**src/rtl/kmeans_centroid_update_k3n2_if.sv**
```systemverilog
// Bundles the start/status, current-centroid, accumulator-read and centroid-write
// signals of the 3-centroid, 2-dimension k-means centroid updater.
interface kmeans_centroid_update_k3n2_if #(
    parameter int input_data_width         = 8,
    parameter int input_data_qty_bit_width = 8,
    parameter int acc_width                = 16
);
    logic                                start;
    logic [input_data_width-1:0]         cur_k0d0;
    logic [input_data_width-1:0]         cur_k0d1;
    logic [input_data_width-1:0]         cur_k1d0;
    logic [input_data_width-1:0]         cur_k1d1;
    logic [input_data_width-1:0]         cur_k2d0;
    logic [input_data_width-1:0]         cur_k2d1;

    logic                                rd_acc_en;
    logic [1:0]                          rd_acc_centroid;
    logic [acc_width-1:0]                acc0_in;
    logic [acc_width-1:0]                acc1_in;
    logic [input_data_qty_bit_width-1:0] acc_counter_in;

    logic                                centroid_wr;
    logic [1:0]                          centroid_wr_idx;
    logic [input_data_width-1:0]         centroid_wr_d0;
    logic [input_data_width-1:0]         centroid_wr_d1;

    logic                                busy;
    logic                                done;
    logic                                converged;

    modport master (
        input  start, cur_k0d0, cur_k0d1, cur_k1d0, cur_k1d1, cur_k2d0, cur_k2d1,
        input  acc0_in, acc1_in, acc_counter_in,
        output rd_acc_en, rd_acc_centroid,
        output centroid_wr, centroid_wr_idx, centroid_wr_d0, centroid_wr_d1,
        output busy, done, converged
    );

    modport slave (
        output start, cur_k0d0, cur_k0d1, cur_k1d0, cur_k1d1, cur_k2d0, cur_k2d1,
        output acc0_in, acc1_in, acc_counter_in,
        input  rd_acc_en, rd_acc_centroid,
        input  centroid_wr, centroid_wr_idx, centroid_wr_d0, centroid_wr_d1,
        input  busy, done, converged
    );
endinterface

```
**src/rtl/kmeans_centroid_update_k3n2.sv**
```systemverilog
// Recomputes 3 two-dimensional centroids as floor(sum/count) using a shared
// restoring divider that handles both dimensions in parallel.
module kmeans_centroid_update_k3n2 #(
    parameter int input_data_width         = 8,
    parameter int input_data_qty_bit_width = 8,
    parameter int acc_width                = 16
) (
    input logic                    clk,
    input logic                    rst,
    kmeans_centroid_update_k3n2_if.master bus
);
    typedef enum logic [2:0] {IDLE, READ, DIV, WRITE, DONE} state_t;

    localparam int cnt_width = $clog2(acc_width);
    localparam logic [cnt_width-1:0] last_step = cnt_width'(acc_width - 1);
    localparam logic [acc_width-1:0] max_coord =
        {{(acc_width - input_data_width){1'b0}}, {input_data_width{1'b1}}};

    state_t                      state;
    logic [1:0]                  k;
    logic                        changed;
    logic [cnt_width-1:0]        div_cnt;
    logic [acc_width-1:0]        divisor;
    logic [acc_width-1:0]        rem0, rem1, quo0, quo1;

    logic                        rd_acc_en, centroid_wr, busy, done, converged;
    logic [1:0]                  rd_acc_centroid, centroid_wr_idx;
    logic [input_data_width-1:0] wr_d0, wr_d1;

    logic [input_data_width-1:0] cur_d0, cur_d1, new_d0, new_d1;
    logic [acc_width:0]          trial0, trial1, div_ext;
    logic                        ge0, ge1, enter_write;
    logic [acc_width-1:0]        rem0_nxt, rem1_nxt, quo0_nxt, quo1_nxt;

    function automatic logic [input_data_width-1:0] saturate(input logic [acc_width-1:0] q);
        if (q > max_coord) return '1;
        return q[input_data_width-1:0];
    endfunction

    always_comb begin
        cur_d0 = bus.cur_k0d0;
        cur_d1 = bus.cur_k0d1;
        case (k)
            2'd1: begin cur_d0 = bus.cur_k1d0; cur_d1 = bus.cur_k1d1; end
            2'd2: begin cur_d0 = bus.cur_k2d0; cur_d1 = bus.cur_k2d1; end
            default: ;
        endcase
    end

    // One restoring step: shift the next dividend bit into the partial remainder
    // and subtract the divisor when it fits; the quotient bit shifts into quo.
    always_comb begin
        div_ext  = {1'b0, divisor};
        trial0   = {rem0, quo0[acc_width-1]};
        trial1   = {rem1, quo1[acc_width-1]};
        ge0      = trial0 >= div_ext;
        ge1      = trial1 >= div_ext;
        rem0_nxt = ge0 ? acc_width'(trial0 - div_ext) : trial0[acc_width-1:0];
        rem1_nxt = ge1 ? acc_width'(trial1 - div_ext) : trial1[acc_width-1:0];
        quo0_nxt = {quo0[acc_width-2:0], ge0};
        quo1_nxt = {quo1[acc_width-2:0], ge1};
    end

    always_comb begin
        enter_write = ((state == READ) && (bus.acc_counter_in == '0)) ||
                      ((state == DIV) && (div_cnt == last_step));
        new_d0 = cur_d0;
        new_d1 = cur_d1;
        if (state == DIV) begin
            new_d0 = saturate(quo0_nxt);
            new_d1 = saturate(quo1_nxt);
        end
    end

    always_ff @(posedge clk) begin
        if (rst) begin
            state           <= IDLE;
            k               <= '0;
            changed         <= 1'b0;
            div_cnt         <= '0;
            divisor         <= '0;
            rem0            <= '0;
            rem1            <= '0;
            quo0            <= '0;
            quo1            <= '0;
            rd_acc_en       <= 1'b0;
            rd_acc_centroid <= '0;
            centroid_wr     <= 1'b0;
            centroid_wr_idx <= '0;
            wr_d0           <= '0;
            wr_d1           <= '0;
            busy            <= 1'b0;
            done            <= 1'b0;
            converged       <= 1'b0;
        end else begin
            // NOTE: strobes fall back to 0 every cycle; only the entering state raises them.
            rd_acc_en   <= 1'b0;
            centroid_wr <= 1'b0;
            done        <= 1'b0;

            case (state)
                IDLE: begin
                    if (bus.start) begin
                        state           <= READ;
                        k               <= '0;
                        changed         <= 1'b0;
                        busy            <= 1'b1;
                        rd_acc_en       <= 1'b1;
                        rd_acc_centroid <= '0;
                    end
                end
                READ: begin
                    divisor <= acc_width'(bus.acc_counter_in);
                    quo0    <= bus.acc0_in;
                    quo1    <= bus.acc1_in;
                    rem0    <= '0;
                    rem1    <= '0;
                    div_cnt <= '0;
                    state   <= (bus.acc_counter_in != '0) ? DIV : WRITE;
                end
                DIV: begin
                    rem0    <= rem0_nxt;
                    rem1    <= rem1_nxt;
                    quo0    <= quo0_nxt;
                    quo1    <= quo1_nxt;
                    div_cnt <= div_cnt + cnt_width'(1);
                    if (div_cnt == last_step) state <= WRITE;
                end
                WRITE: begin
                    if (k == 2'd2) begin
                        state     <= DONE;
                        done      <= 1'b1;
                        converged <= ~changed;
                    end else begin
                        state           <= READ;
                        k               <= k + 2'd1;
                        rd_acc_en       <= 1'b1;
                        rd_acc_centroid <= k + 2'd1;
                    end
                end
                DONE: begin
                    state <= IDLE;
                    busy  <= 1'b0;
                end
                default: state <= IDLE;
            endcase

            // The change flag is folded in with the write data so it is final by DONE.
            if (enter_write) begin
                centroid_wr     <= 1'b1;
                centroid_wr_idx <= k;
                wr_d0           <= new_d0;
                wr_d1           <= new_d1;
                changed         <= changed | (new_d0 != cur_d0) | (new_d1 != cur_d1);
            end
        end
    end

    assign bus.rd_acc_en       = rd_acc_en;
    assign bus.rd_acc_centroid = rd_acc_centroid;
    assign bus.centroid_wr     = centroid_wr;
    assign bus.centroid_wr_idx = centroid_wr_idx;
    assign bus.centroid_wr_d0  = wr_d0;
    assign bus.centroid_wr_d1  = wr_d1;
    assign bus.busy            = busy;
    assign bus.done            = done;
    assign bus.converged       = converged;
endmodule
```
**src/flat_wrapper.sv**
```systemverilog
// flat-port wrapper written by rule: the top's interface ports become plain ports
module kmeans_centroid_update_k3n2_flat 
#(
    parameter int input_data_width         = 8,
    parameter int input_data_qty_bit_width = 8,
    parameter int acc_width                = 16
)
  (clk, rst, bus_start, bus_cur_k0d0, bus_cur_k0d1, bus_cur_k1d0, bus_cur_k1d1, bus_cur_k2d0, bus_cur_k2d1, bus_acc0_in, bus_acc1_in, bus_acc_counter_in, bus_rd_acc_en, bus_rd_acc_centroid, bus_centroid_wr, bus_centroid_wr_idx, bus_centroid_wr_d0, bus_centroid_wr_d1, bus_busy, bus_done, bus_converged);
  kmeans_centroid_update_k3n2_if #(.input_data_width(input_data_width), .input_data_qty_bit_width(input_data_qty_bit_width), .acc_width(acc_width)) bus_i ();
  input logic clk;
  input logic rst;
  input wire logic [$bits(bus_i.start)-1:0] bus_start;
  input wire logic [$bits(bus_i.cur_k0d0)-1:0] bus_cur_k0d0;
  input wire logic [$bits(bus_i.cur_k0d1)-1:0] bus_cur_k0d1;
  input wire logic [$bits(bus_i.cur_k1d0)-1:0] bus_cur_k1d0;
  input wire logic [$bits(bus_i.cur_k1d1)-1:0] bus_cur_k1d1;
  input wire logic [$bits(bus_i.cur_k2d0)-1:0] bus_cur_k2d0;
  input wire logic [$bits(bus_i.cur_k2d1)-1:0] bus_cur_k2d1;
  input wire logic [$bits(bus_i.acc0_in)-1:0] bus_acc0_in;
  input wire logic [$bits(bus_i.acc1_in)-1:0] bus_acc1_in;
  input wire logic [$bits(bus_i.acc_counter_in)-1:0] bus_acc_counter_in;
  output wire logic [$bits(bus_i.rd_acc_en)-1:0] bus_rd_acc_en;
  output wire logic [$bits(bus_i.rd_acc_centroid)-1:0] bus_rd_acc_centroid;
  output wire logic [$bits(bus_i.centroid_wr)-1:0] bus_centroid_wr;
  output wire logic [$bits(bus_i.centroid_wr_idx)-1:0] bus_centroid_wr_idx;
  output wire logic [$bits(bus_i.centroid_wr_d0)-1:0] bus_centroid_wr_d0;
  output wire logic [$bits(bus_i.centroid_wr_d1)-1:0] bus_centroid_wr_d1;
  output wire logic [$bits(bus_i.busy)-1:0] bus_busy;
  output wire logic [$bits(bus_i.done)-1:0] bus_done;
  output wire logic [$bits(bus_i.converged)-1:0] bus_converged;
  assign bus_i.start = bus_start;
  assign bus_i.cur_k0d0 = bus_cur_k0d0;
  assign bus_i.cur_k0d1 = bus_cur_k0d1;
  assign bus_i.cur_k1d0 = bus_cur_k1d0;
  assign bus_i.cur_k1d1 = bus_cur_k1d1;
  assign bus_i.cur_k2d0 = bus_cur_k2d0;
  assign bus_i.cur_k2d1 = bus_cur_k2d1;
  assign bus_i.acc0_in = bus_acc0_in;
  assign bus_i.acc1_in = bus_acc1_in;
  assign bus_i.acc_counter_in = bus_acc_counter_in;
  assign bus_rd_acc_en = bus_i.rd_acc_en;
  assign bus_rd_acc_centroid = bus_i.rd_acc_centroid;
  assign bus_centroid_wr = bus_i.centroid_wr;
  assign bus_centroid_wr_idx = bus_i.centroid_wr_idx;
  assign bus_centroid_wr_d0 = bus_i.centroid_wr_d0;
  assign bus_centroid_wr_d1 = bus_i.centroid_wr_d1;
  assign bus_busy = bus_i.busy;
  assign bus_done = bus_i.done;
  assign bus_converged = bus_i.converged;
  kmeans_centroid_update_k3n2 #(.input_data_width(input_data_width), .input_data_qty_bit_width(input_data_qty_bit_width), .acc_width(acc_width)) u_core (.clk(clk), .rst(rst), .bus(bus_i));
endmodule
```
**config.mk**
```make
export PLATFORM = asap7
export DESIGN_NAME = kmeans_centroid_update_k3n2_flat
export DESIGN_NICKNAME = d
export VERILOG_FILES = /design/src/rtl/kmeans_centroid_update_k3n2_if.sv /design/src/rtl/kmeans_centroid_update_k3n2.sv /design/src/flat_wrapper.sv
export SDC_FILE = /design/constraint.sdc
export NUM_CORES = 1
export LEC_CHECK = 0
export ABC_CLOCK_PERIOD_IN_PS = 280
export BUFFER_PORTS_ARGS = -buffer_cell BUFx2_ASAP7_75t_R
export CAP_MARGIN = 20
export CELL_PAD_IN_SITES_DETAIL_PLACEMENT = 0
export CELL_PAD_IN_SITES_GLOBAL_PLACEMENT = 2
export CORE_MARGIN = 1.5
export CORE_UTILIZATION = 32
export CORNER = BC
export CTS_CLUSTER_SIZE = 10
export DETAILED_ROUTE_END_ITERATION = 6
export PLACE_DENSITY = 0.73
export SYNTH_ARGS = -nofsm -noshare
export SYNTH_HDL_FRONTEND = slang
export SYNTH_SLANG_ARGS = --single-unit
```
**constraint.sdc**
```tcl
# times in ps, capacitances in fF
create_clock -name clk -period 280 [get_ports clk]
set_input_delay 56 -clock clk [delete_from_list [all_inputs] [get_ports clk]]
set_output_delay 56 -clock clk [all_outputs]
set_load 0.5 [all_outputs]
```
== After elaboration in Yosys (flattened, before gate mapping) ==
Cells that the tools add are included.
Word-level totals
  output and inout port bits: 25
  logic and storage cells: 95
  bits in registers: 105
Operators by class
  add/subtract/negate cells: 4
  equal/unequal tests: 12
  muxes and demuxes: 37
  reductions and logical operators: 17
  magnitude comparators: 4
  bitwise logic cells: 4
Operators by type and width (count)
  $pmux W16 S2: 4
  $mux W8: 6
  $ge A17 B8 Y1: 2
  $gt A16 B8 Y1 const B: 2
  $mux W16: 2
  $pmux W8 S2: 2
  $sub A16 B8 Y16: 2
  $ne A8 B8 Y1: 2
  $mux W1: 13
  $pmux W3 S4: 1
  $reduce_bool A2 Y1: 5
  $mux W3: 3
  $logic_not A8 Y1: 1
  $pmux W4 S2: 1
  $reduce_and A2 Y1: 4
  $reduce_bool A8 Y1: 1
  $eq A3 B2 Y1 const B: 2
  $ne A2 B2 Y1 const B: 3
  $add A4 B1 Y4 const B: 1
  $eq A4 B4 Y1 const B: 1
  $mux W2: 2
  $pmux W1 S2: 2
  $pmux W2 S2: 1
  $eq A3 B1 Y1 const B: 1
  11 further kinds: 14

== Logic depth before layout (Yosys ltp) ==
Gate-level depths: netlist of run 1.
  word-level depth: 10
  depth in mapped cells: 12
  mapped depth without buffers: 12

== Least setup slack after synthesis of run 1 ==
OpenSTA, ideal clock, no wires.
  path kind: reg2reg
  from: register u_core.divisor[0]
  to: register u_core.rem1[6]
  stages on the path, launching flop included: 13
  required time: 267.4 ps
  setup time: 12.6 ps
  path slack: -26.1 ps
  buffers on the path: 1
  data arrival time: 293.5 ps
  path through: DFFHQNx1 > INVx1 > AND2x2 > FAx1 > INVx1 > MAJx2 > AOI221x1 > AO211x2 > AO211x2 > BUFx2 > OA21x2 > XNOR2x2 > OAI22x1
On the way
  longest elaborated chain between the ends: 3
  elaborated cells on any way between the ends: 4
Ends and longest elaborated chain
  start, declared: RTL line kmeans_centroid_update_k3n2.sv:23  | logic [acc_width-1:0] divisor;
  start signal, assigned: RTL line kmeans_centroid_update_k3n2.sv:113  | divisor <= acc_width'(bus.acc_counter_in);
  $sub A16 B8 Y16 or $ge A17 B8 Y1 (tied branches): RTL line kmeans_centroid_update_k3n2.sv:59, kmeans_centroid_update_k3n2.sv:57
  $mux W16 *: RTL line kmeans_centroid_update_k3n2.sv:59  | rem1_nxt = ge1 ? acc_width'(trial1 - div_ext) : trial1[acc_width-1:0];
  $pmux W16 S2 *: RTL line kmeans_centroid_update_k3n2.sv:101  | case (state)
  end signal, assigned: RTL line kmeans_centroid_update_k3n2.sv:123  | rem1 <= rem1_nxt;
  end, declared: RTL line kmeans_centroid_update_k3n2.sv:24  | logic [acc_width-1:0] rem0, rem1, quo0, quo1;
Every way passes the cells marked *; elsewhere a longest branch is shown, timed or not.
A chain may end at the register's enable or synchronous reset.

== Final worst setup path of run 1 ==
  from: register u_core.divisor[0]
  to: register u_core.rem1[14]
Same word-level chain as after synthesis.

==> results.md, run 1 <==
- Post-synth top area cell: DFFHQNx1
- Synth Register Bits: 105
- Arr. time, crit path: 320 ps
- Largest cells by area after synthesis: DFFHQNx1, OA21x2, NAND2x1
- Maximum vdd ir drop: 0.006279 V
- Share of cells above drive strength 1: 40.98%
- GRT Util Overall: 6.868%
- Post-Layout Cell Count: 1,096
- Lkg Pwr: 78.79 nW
- Simple-gate share of the synthesized area: 20.30%
- Fin area: 118.3 µm²
- RSZ-0062 raised after global routing: yes
- XOR/XNOR Fraction of Synth Area: 7.916%
- Data required time of the critical path: 320 ps
- Clock Skew: 4.681 ps
- Adder-cell share of the synthesized area: 1.863%
- Placer Congestion: 0.5678
- DRT antenna net count: 0
- Final Setup Violations: 0
- TritonCTS Buffers: 9
- Final Cycle Share: 99.87%
- Die Span Y: 20.97 µm
- Sink Count: 105
- Worst-Margin Slew: 149.4 ps
- Area growth syn-to-layout: 14.46%
- TritonRoute pass-1 iters: 4
- Synth top area share: 29.63%
- Worst relative slew slack: 53.30%
- FMAX: 3.576 GHz
- Initial DRC count: 184
- Post-DP Area: 115.6 µm²
- Sequential share of the synthesized area: 29.63%
- Die footprint: 439.7 µm²
- CP Max Fanout: 4
- CTS clk-pin slew, worst paths: 27 ps
- Post-synthesis cell area: 103.3 µm²
- Skew-Pair Late Insertion Delay: 54 ps
- Unique cell type count in the Yosys netlist: 41
- Final TNS setup: 0 ps
- Vias per inst: 7.142
- Core area: 319.5 µm²
- HP Class: input pin to flop
- Clock Path Buffers: 2
- Final HPWL DP: 1.911 mm
- First-pass GRT wire length: 3.859 mm
- Crit end category: flop
- Fill cells: 1,597
- Post-Synthesis Cells: 836
- Crit Path Category: flop to flop
- Via count: 7,828
- Commonest non-fill, non-tap cell in the layout: BUFx2
- Vias in the first global route: 7,373
- Post-synthesis compound-gate area fraction: 30.69%
- Max-cap violations: 0
- Max Slew Vio Count: 0
- Routed wire per std cell: 2.286 µm
- I/O Buffers: 115
- Largest net degree at the start of global routing: 54
- Status: finished clean
- Post-synthesis net count: 930
- Cell Rows: 66
- CTS tree: built
- Ys Warns: 1
- Avg Inst Size Synth: 0.1236 µm²
- Power Dens Cells: 20,610 nW/µm²
- H-tree depth: 3
- Width of the die: 20.97 µm
- Residual DRC count: 0
- Root buffer cell: BUFx4
- Final Hold Fails: 0
- Final wirelength: 2.505 mm
- Placed Cells: 1,075
- Clock period minus final worst setup slack: 279.6 ps
- Main combinational cell family by area after synthesis: compound AO/OA/AOI/OAI gates
- Initial core utilization: 32.34%
- Commonest non-fill, non-tap cells in the layout: BUFx2, INVx1, DFFHQNx1, NAND2x1, OA21x2
- I/O pins: 116
- Total Nets Final: 1,053
- Ant diodes: 0
- Total gr overflow: 0
- CP startpoint kind: flop
[metal layers]
metal / global-route usage [%] / wire length (µm) / vias to the layer above
M7: 0 / 0 / -
M6: 0 / 0 / 0
M5: 1.829 / 79 / 0
M4: 2.053 / 149 / 75
M3: 13.58 / 1198 / 316
M2: 15.95 / 1077 / 4284
M1: - / - / 3153
[state kept, by name, indices dropped and copies added, names as in the netlist]
register / count
u_core.quo0: 16
u_core.quo1: 16
u_core.rem0: 16
u_core.rem1: 16
u_core.bus.centroid_wr_d0: 8
u_core.bus.centroid_wr_d1: 8
u_core.divisor: 8
u_core.div_cnt: 4
u_core.state: 3
u_core.bus.centroid_wr_idx: 2
u_core.bus.rd_acc_centroid: 2
u_core.bus.busy: 1
u_core.bus.centroid_wr: 1
u_core.bus.converged: 1
u_core.bus.done: 1
u_core.bus.rd_acc_en: 1
u_core.changed: 1
[synthesized netlist by cell type, drive strengths merged]
cell and count:
NOR2 37, AO221 17, AO22 33, AO222 1, NAND3 2, OA21 56, AND4 9, FA 3
OA211 41, AO211 2, NOR3 2, DFFHQN 105, BUF 60, OR3 19, NAND2 64, AOI21 9
AO21 52, OAI21 5, OA22 2, OR5 4, AND3 47, XOR2 21, INV 110, AO32 2
AOI211 7, AOI221 2, OR4 10, AND5 3, XNOR2 30, OAI22 34, AOI22 3, AND2 31
OR2 3, MAJ 10
[path summary, 6_finish.rpt]
path / from / end / slack [ps] / cells after the start
max: u_core.divisor[0]$_SDFFE_PP0P_ / u_core.rem1[14]$_SDFFE_PP0P_ / 0.4 / 12
min: bus_acc_counter_in[2] / u_core.divisor[2]$_SDFFE_PP0P_ / 21 / 2
max reg2reg: u_core.divisor[0]$_SDFFE_PP0P_ / u_core.rem1[14]$_SDFFE_PP0P_ / 0.4 / 12
min reg2reg: u_core.rem1[15]$_SDFFE_PP0P_ / u_core.rem1[15]$_SDFFE_PP0P_ / 37 / 1
[cell type report]
cell class	count	area (µm²)	area share [%]
Multi-Input combinational cell	561	63.04	53.30
Sequential cell	105	30.63	25.90
Timing Repair Buffer	172	13.60	11.50
Inverter	110	4.899	4.142
Tap cell	132	3.849	3.254
Clock inverter	7	1.327	1.122
Clock buffer	9	0.9185	0.7766
[cells by family after synthesis]
family          after synthesis
fa+ha+maj                    13
flops                       105
xor+xnor                     51
buf+inv                     170
compound gates              266
simple gates                231
[critical path: stages, from the launching register on]
cell	delay [ps]
DFFHQNx1	44
INVx2	11
AND2x4	15
FAx1	12
INVx1	16
FAx1	17
MAJx2	28
AO221x1	20
OA211x2	25
MAJx2	24
OR4x1	25
XNOR2x2	20
OAI22x1	8
[through the flow]
stage	hold slack (ps)	util [%]	total power, mW	setup WS [ps]
CTS	19.66	36.93	2.429	-2.228
detailed placement	34.90	36.17	2.071	-5.372
global route	18.39	37.02	2.525	-8.157
finish	21.20	37.02	2.438	0.3737
global placement	35.25	36.17	2.072	-0.3476
floorplan	33.25	-	1.911	-9.976
[where the power goes]
group | internal, mW | switching, mW | leakage (nW)
registers | 0.651 | 0.0521 | 17.3
clock network | 0.109 | 0.246 | 1.52
logic | 0.753 | 0.627 | 60.0
[what timing repair did]
| item | 4_1_cts | 5_1_grt |
|---|---|---|
| hold buffers | 0 | 0 |
| gates resized for setup | 0 | 2 |
| pin swaps | 5 | 3 |
| setup buffers | 2 | 3 |
| endpoints found under the setup margin | 6 | 13 |
Power figures use the tool's default switching activity.
==> inputs of run 2 (changes only) <==
--- a/config.mk
+++ b/config.mk
@@ -10,12 +10,12 @@
 export CAP_MARGIN = 20
 export CELL_PAD_IN_SITES_DETAIL_PLACEMENT = 0
 export CELL_PAD_IN_SITES_GLOBAL_PLACEMENT = 2
-export CORE_MARGIN = 1.5
+export CORE_MARGIN = 1
 export CORE_UTILIZATION = 32
 export CORNER = BC
 export CTS_CLUSTER_SIZE = 10
 export DETAILED_ROUTE_END_ITERATION = 6
-export PLACE_DENSITY = 0.73
+export PLACE_DENSITY_LB_ADDON = 0.15
 export SYNTH_ARGS = -nofsm -noshare
 export SYNTH_HDL_FRONTEND = slang
 export SYNTH_SLANG_ARGS = --single-unit
==> constraint.sdc (replaced) <==
# times in ps, capacitances in fF
create_clock -name clk -period 280 [get_ports clk]
set_input_delay 14 -clock clk [delete_from_list [all_inputs] [get_ports clk]]
set_output_delay 14 -clock clk [all_outputs]
set_load 0.5 [all_outputs]
==> results.md, run 2 (synthesis results as in run 1) <==
- Skew-Pair Late Insertion Delay: 54 ps (about the same)
- Largest net degree at the start of global routing: 54 (unchanged)
- CTS clk-pin slew, worst paths: 28 ps (about the same)
- Max-cap violations: 0 (unchanged)
- GRT Util Overall: 7.814% (+0.95 points)
- DRT antenna net count: 0 (unchanged)
- I/O Buffers: 115 (unchanged)
- I/O pins: 116 (unchanged)
- Width of the die: 19.97 µm (-4.8%)
- Total gr overflow: 0 (unchanged)
- PnR worst setup slack: -2.909 ps (-3.283 ps)
- Crit end category: flop
- Vias per inst: 6.859 (-4.0%)
- Post-DP Area: 115.9 µm² (+0.30%)
- Fill cells: 1,690 (+5.8%)
- CP startpoint kind: flop
- Vias in the first global route: 7,643 (+3.7%)
- Worst hold path depth: 5 (+3)
- Cell Rows: 66 (unchanged)
- Lkg Pwr: 82.93 nW (+5.3%)
- RR Endpoint: u_core.rem1[11]$_SDFFE_PP0P_
- Final wirelength: 2.604 mm (+4.0%)
- Power Dens Cells: 19,930 nW/µm² (-3.3%)
- RSZ-0062 raised after global routing: yes
- First-pass GRT wire length: 3.984 mm (+3.2%)
- Root buffer cell: BUFx4
- M3 wire length: 1.280 mm (+6.8%)
- Core area: 319.5 µm² (unchanged)
- CTS tree: built
- Hold Crit Endpoint: u_core.quo1[0]$_SDFFE_PP0P_
- Worst-path cell with the longest stage delay: DFFHQNx1
- Area growth syn-to-layout: 21.22%
- Clock Path Buffers: 2 (unchanged)
- Worst-Margin Slew: 130.7 ps (-18.78 ps)
- Violated checks: negative setup slack
- Commonest non-fill, non-tap cell in the layout: BUFx2
- Worst relative slew slack: 59.17% (+5.9 points)
- Tot Pwr: 2.496 mW (+2.4%)
- Storage cell area: 30.63 µm² (unchanged)
- Final Setup Violations: 2 (+2)
- Crit Path Category: flop to flop
- Maximum vdd ir drop: 0.004829 V (-23%)
- TritonCTS Buffers: 9 (unchanged)
- TritonRoute pass-1 iters: 4 (unchanged)
- FMAX: 3.535 GHz (-1.2%)
- Residual DRC count: 0 (unchanged)
- Final Hold Fails: 0 (unchanged)
- Worst R2R Setup Slack: -3 ps (-3 ps)
- Via count: 8,121 (+3.7%)
- Share of cells above drive strength 1: 45.91% (+4.9 points)
- Total Nets Final: 1,141 (+8.4%)
- Placer Congestion: 0.5673 (about the same)
- Status: finished with violations
- Initial core utilization: 32.34% (unchanged)
- H-tree depth: 3 (unchanged)
- Final Cycle Share: 101.0% (+1.2 points)
- Die Span Y: 19.97 µm (-4.8%)
- CP Max Fanout: 4 (unchanged)
- Ant diodes: 0 (unchanged)
- Die footprint: 398.8 µm² (-9.3%)
- Routed wire per std cell: 2.199 µm (-3.8%)
- R2r startpoint: u_core.divisor[0]$_SDFFE_PP0P_
- Max Slew Vio Count: 0 (unchanged)
- CP cell instances: INVx2 -> AND2x4 -> FAx1 -> INVx1 -> FAx1 -> MAJx2 -> AO221x1 -> OA211x2 -> MAJx2 -> OR4x1 -> XNOR2x2 -> OAI22x1
- Data required time of the critical path: 320 ps (about the same)
- Initial DRC count: 194 (+5.4%)
- Wl on M2: 1.118 mm (+3.8%)
- Final HPWL DP: 1.934 mm (+1.2%)
- Multi-input gate area in the final layout: 63.38 µm² (+0.53%)
- Arr. time, crit path: 323 ps (+3 ps)
- Commonest non-fill, non-tap cells in the layout: BUFx2, INVx1, DFFHQNx1, NAND2x1, BUFx3
- Clock period minus final worst setup slack: 282.9 ps (+3.283 ps)
- Post-Place Worst Slack: -0.04666 ps (+5.326 ps)
- Sink Count: 105 (unchanged)
- Worst r2r path cells: 12 (unchanged)
- Fin area: 125.3 µm² (+5.9%)
- Hold Path Origin: bus_acc1_in[0]
- HP Class: input pin to flop
- M4 wire length: 120 µm (-19%)
- Slowest Stage Delay on Critical Path: 44 ps (about the same)
- Clock Skew: 5.966 ps (+1.285 ps)
-- run 2: stage by stage --
| step | cells | hold WS (ps) | TNS [ps] | util (%) |
|---|---|---|---|---|
| global placement | 1079 | 34.46 | 0 | 36.28 |
| finish | 1184 | 2.888 | -5.132 | 39.21 |
| detailed placement | 1079 | 34.60 | -0.04666 | 36.28 |
| CTS | 1178 | 0.1677 | -17.25 | 38.91 |
| global route | 1184 | 0.3555 | -51.13 | 39.21 |
| floorplan | 836 | 25.08 | -56.62 | - |
-- run 2: critical path, delay by kind of cell (launching register included) --
| kind | cells | cell delay [ps] |
|---|---|---|
| buffers and inverters | 2 | 27 |
| AO/OA/AOI/OAI | 3 | 55 |
| AND/OR/NAND/NOR | 2 | 41 |
| adder cells (fa/ha/maj) | 4 | 81 |
| XOR/XNOR | 1 | 19 |
| flip-flops | 1 | 44 |
-- run 2: layer usage --
| layer | share of wire [%] | track usage, % | vias to the layer above |
|---|---|---|---|
| M7 | 0 | 0 | - |
| M6 | 0 | 0 | 0 |
| M5 | 3.3 | 2.165 | 0 |
| M4 | 4.6 | 2.085 | 80 |
| M3 | 49 | 15.93 | 288 |
| M2 | 43 | 17.71 | 4424 |
| M1 | - | - | 3329 |
-- run 2: layout make-up --
type	instances	share of cell area, %
multi-input cells	561	50.60
flip-flops and latches	105	24.46
repair buffers	260	16.11
inverters	110	3.899
well taps	132	3.073
clock inverters	6	1.071
clock buffers	10	0.7915
-- run 2: how the worst max path moves through the flow --
| stage | slack [ps] | startpoint | cells after the start | endpoint |
|---|---|---|---|---|
| after floorplan | -10 | u_core.divisor[0]$_SDFFE_PP0P_ | 10 | u_core.changed$_SDFFE_PP0P_ |
| after global placement | 0.7 | u_core.divisor[0]$_SDFFE_PP0P_ | 12 | u_core.rem1[14]$_SDFFE_PP0P_ |
| after detailed placement | -0.05 | u_core.divisor[0]$_SDFFE_PP0P_ | 12 | u_core.rem1[11]$_SDFFE_PP0P_ |
| after CTS | -7 | u_core.divisor[0]$_SDFFE_PP0P_ | 12 | u_core.rem1[11]$_SDFFE_PP0P_ |
| after global routing | -12 | u_core.divisor[0]$_SDFFE_PP0P_ | 12 | u_core.rem1[11]$_SDFFE_PP0P_ |
| final | -3 | u_core.divisor[0]$_SDFFE_PP0P_ | 12 | u_core.rem1[11]$_SDFFE_PP0P_ |
-- run 2: report_power, final --
part	internal, mW	switching (mW)
Sequential	0.651	0.0541
Clock	0.104	0.232
Combinational	0.813	0.642
Total	1.57	0.928
-- run 2: timing repair --
item,4_1_cts,5_1_grt
hold buffers,81,0
endpoints found under the hold margin,42,0
pin swaps,3,6
setup buffers,2,6
setup endpoints to repair,7,10
resized for setup,0,7
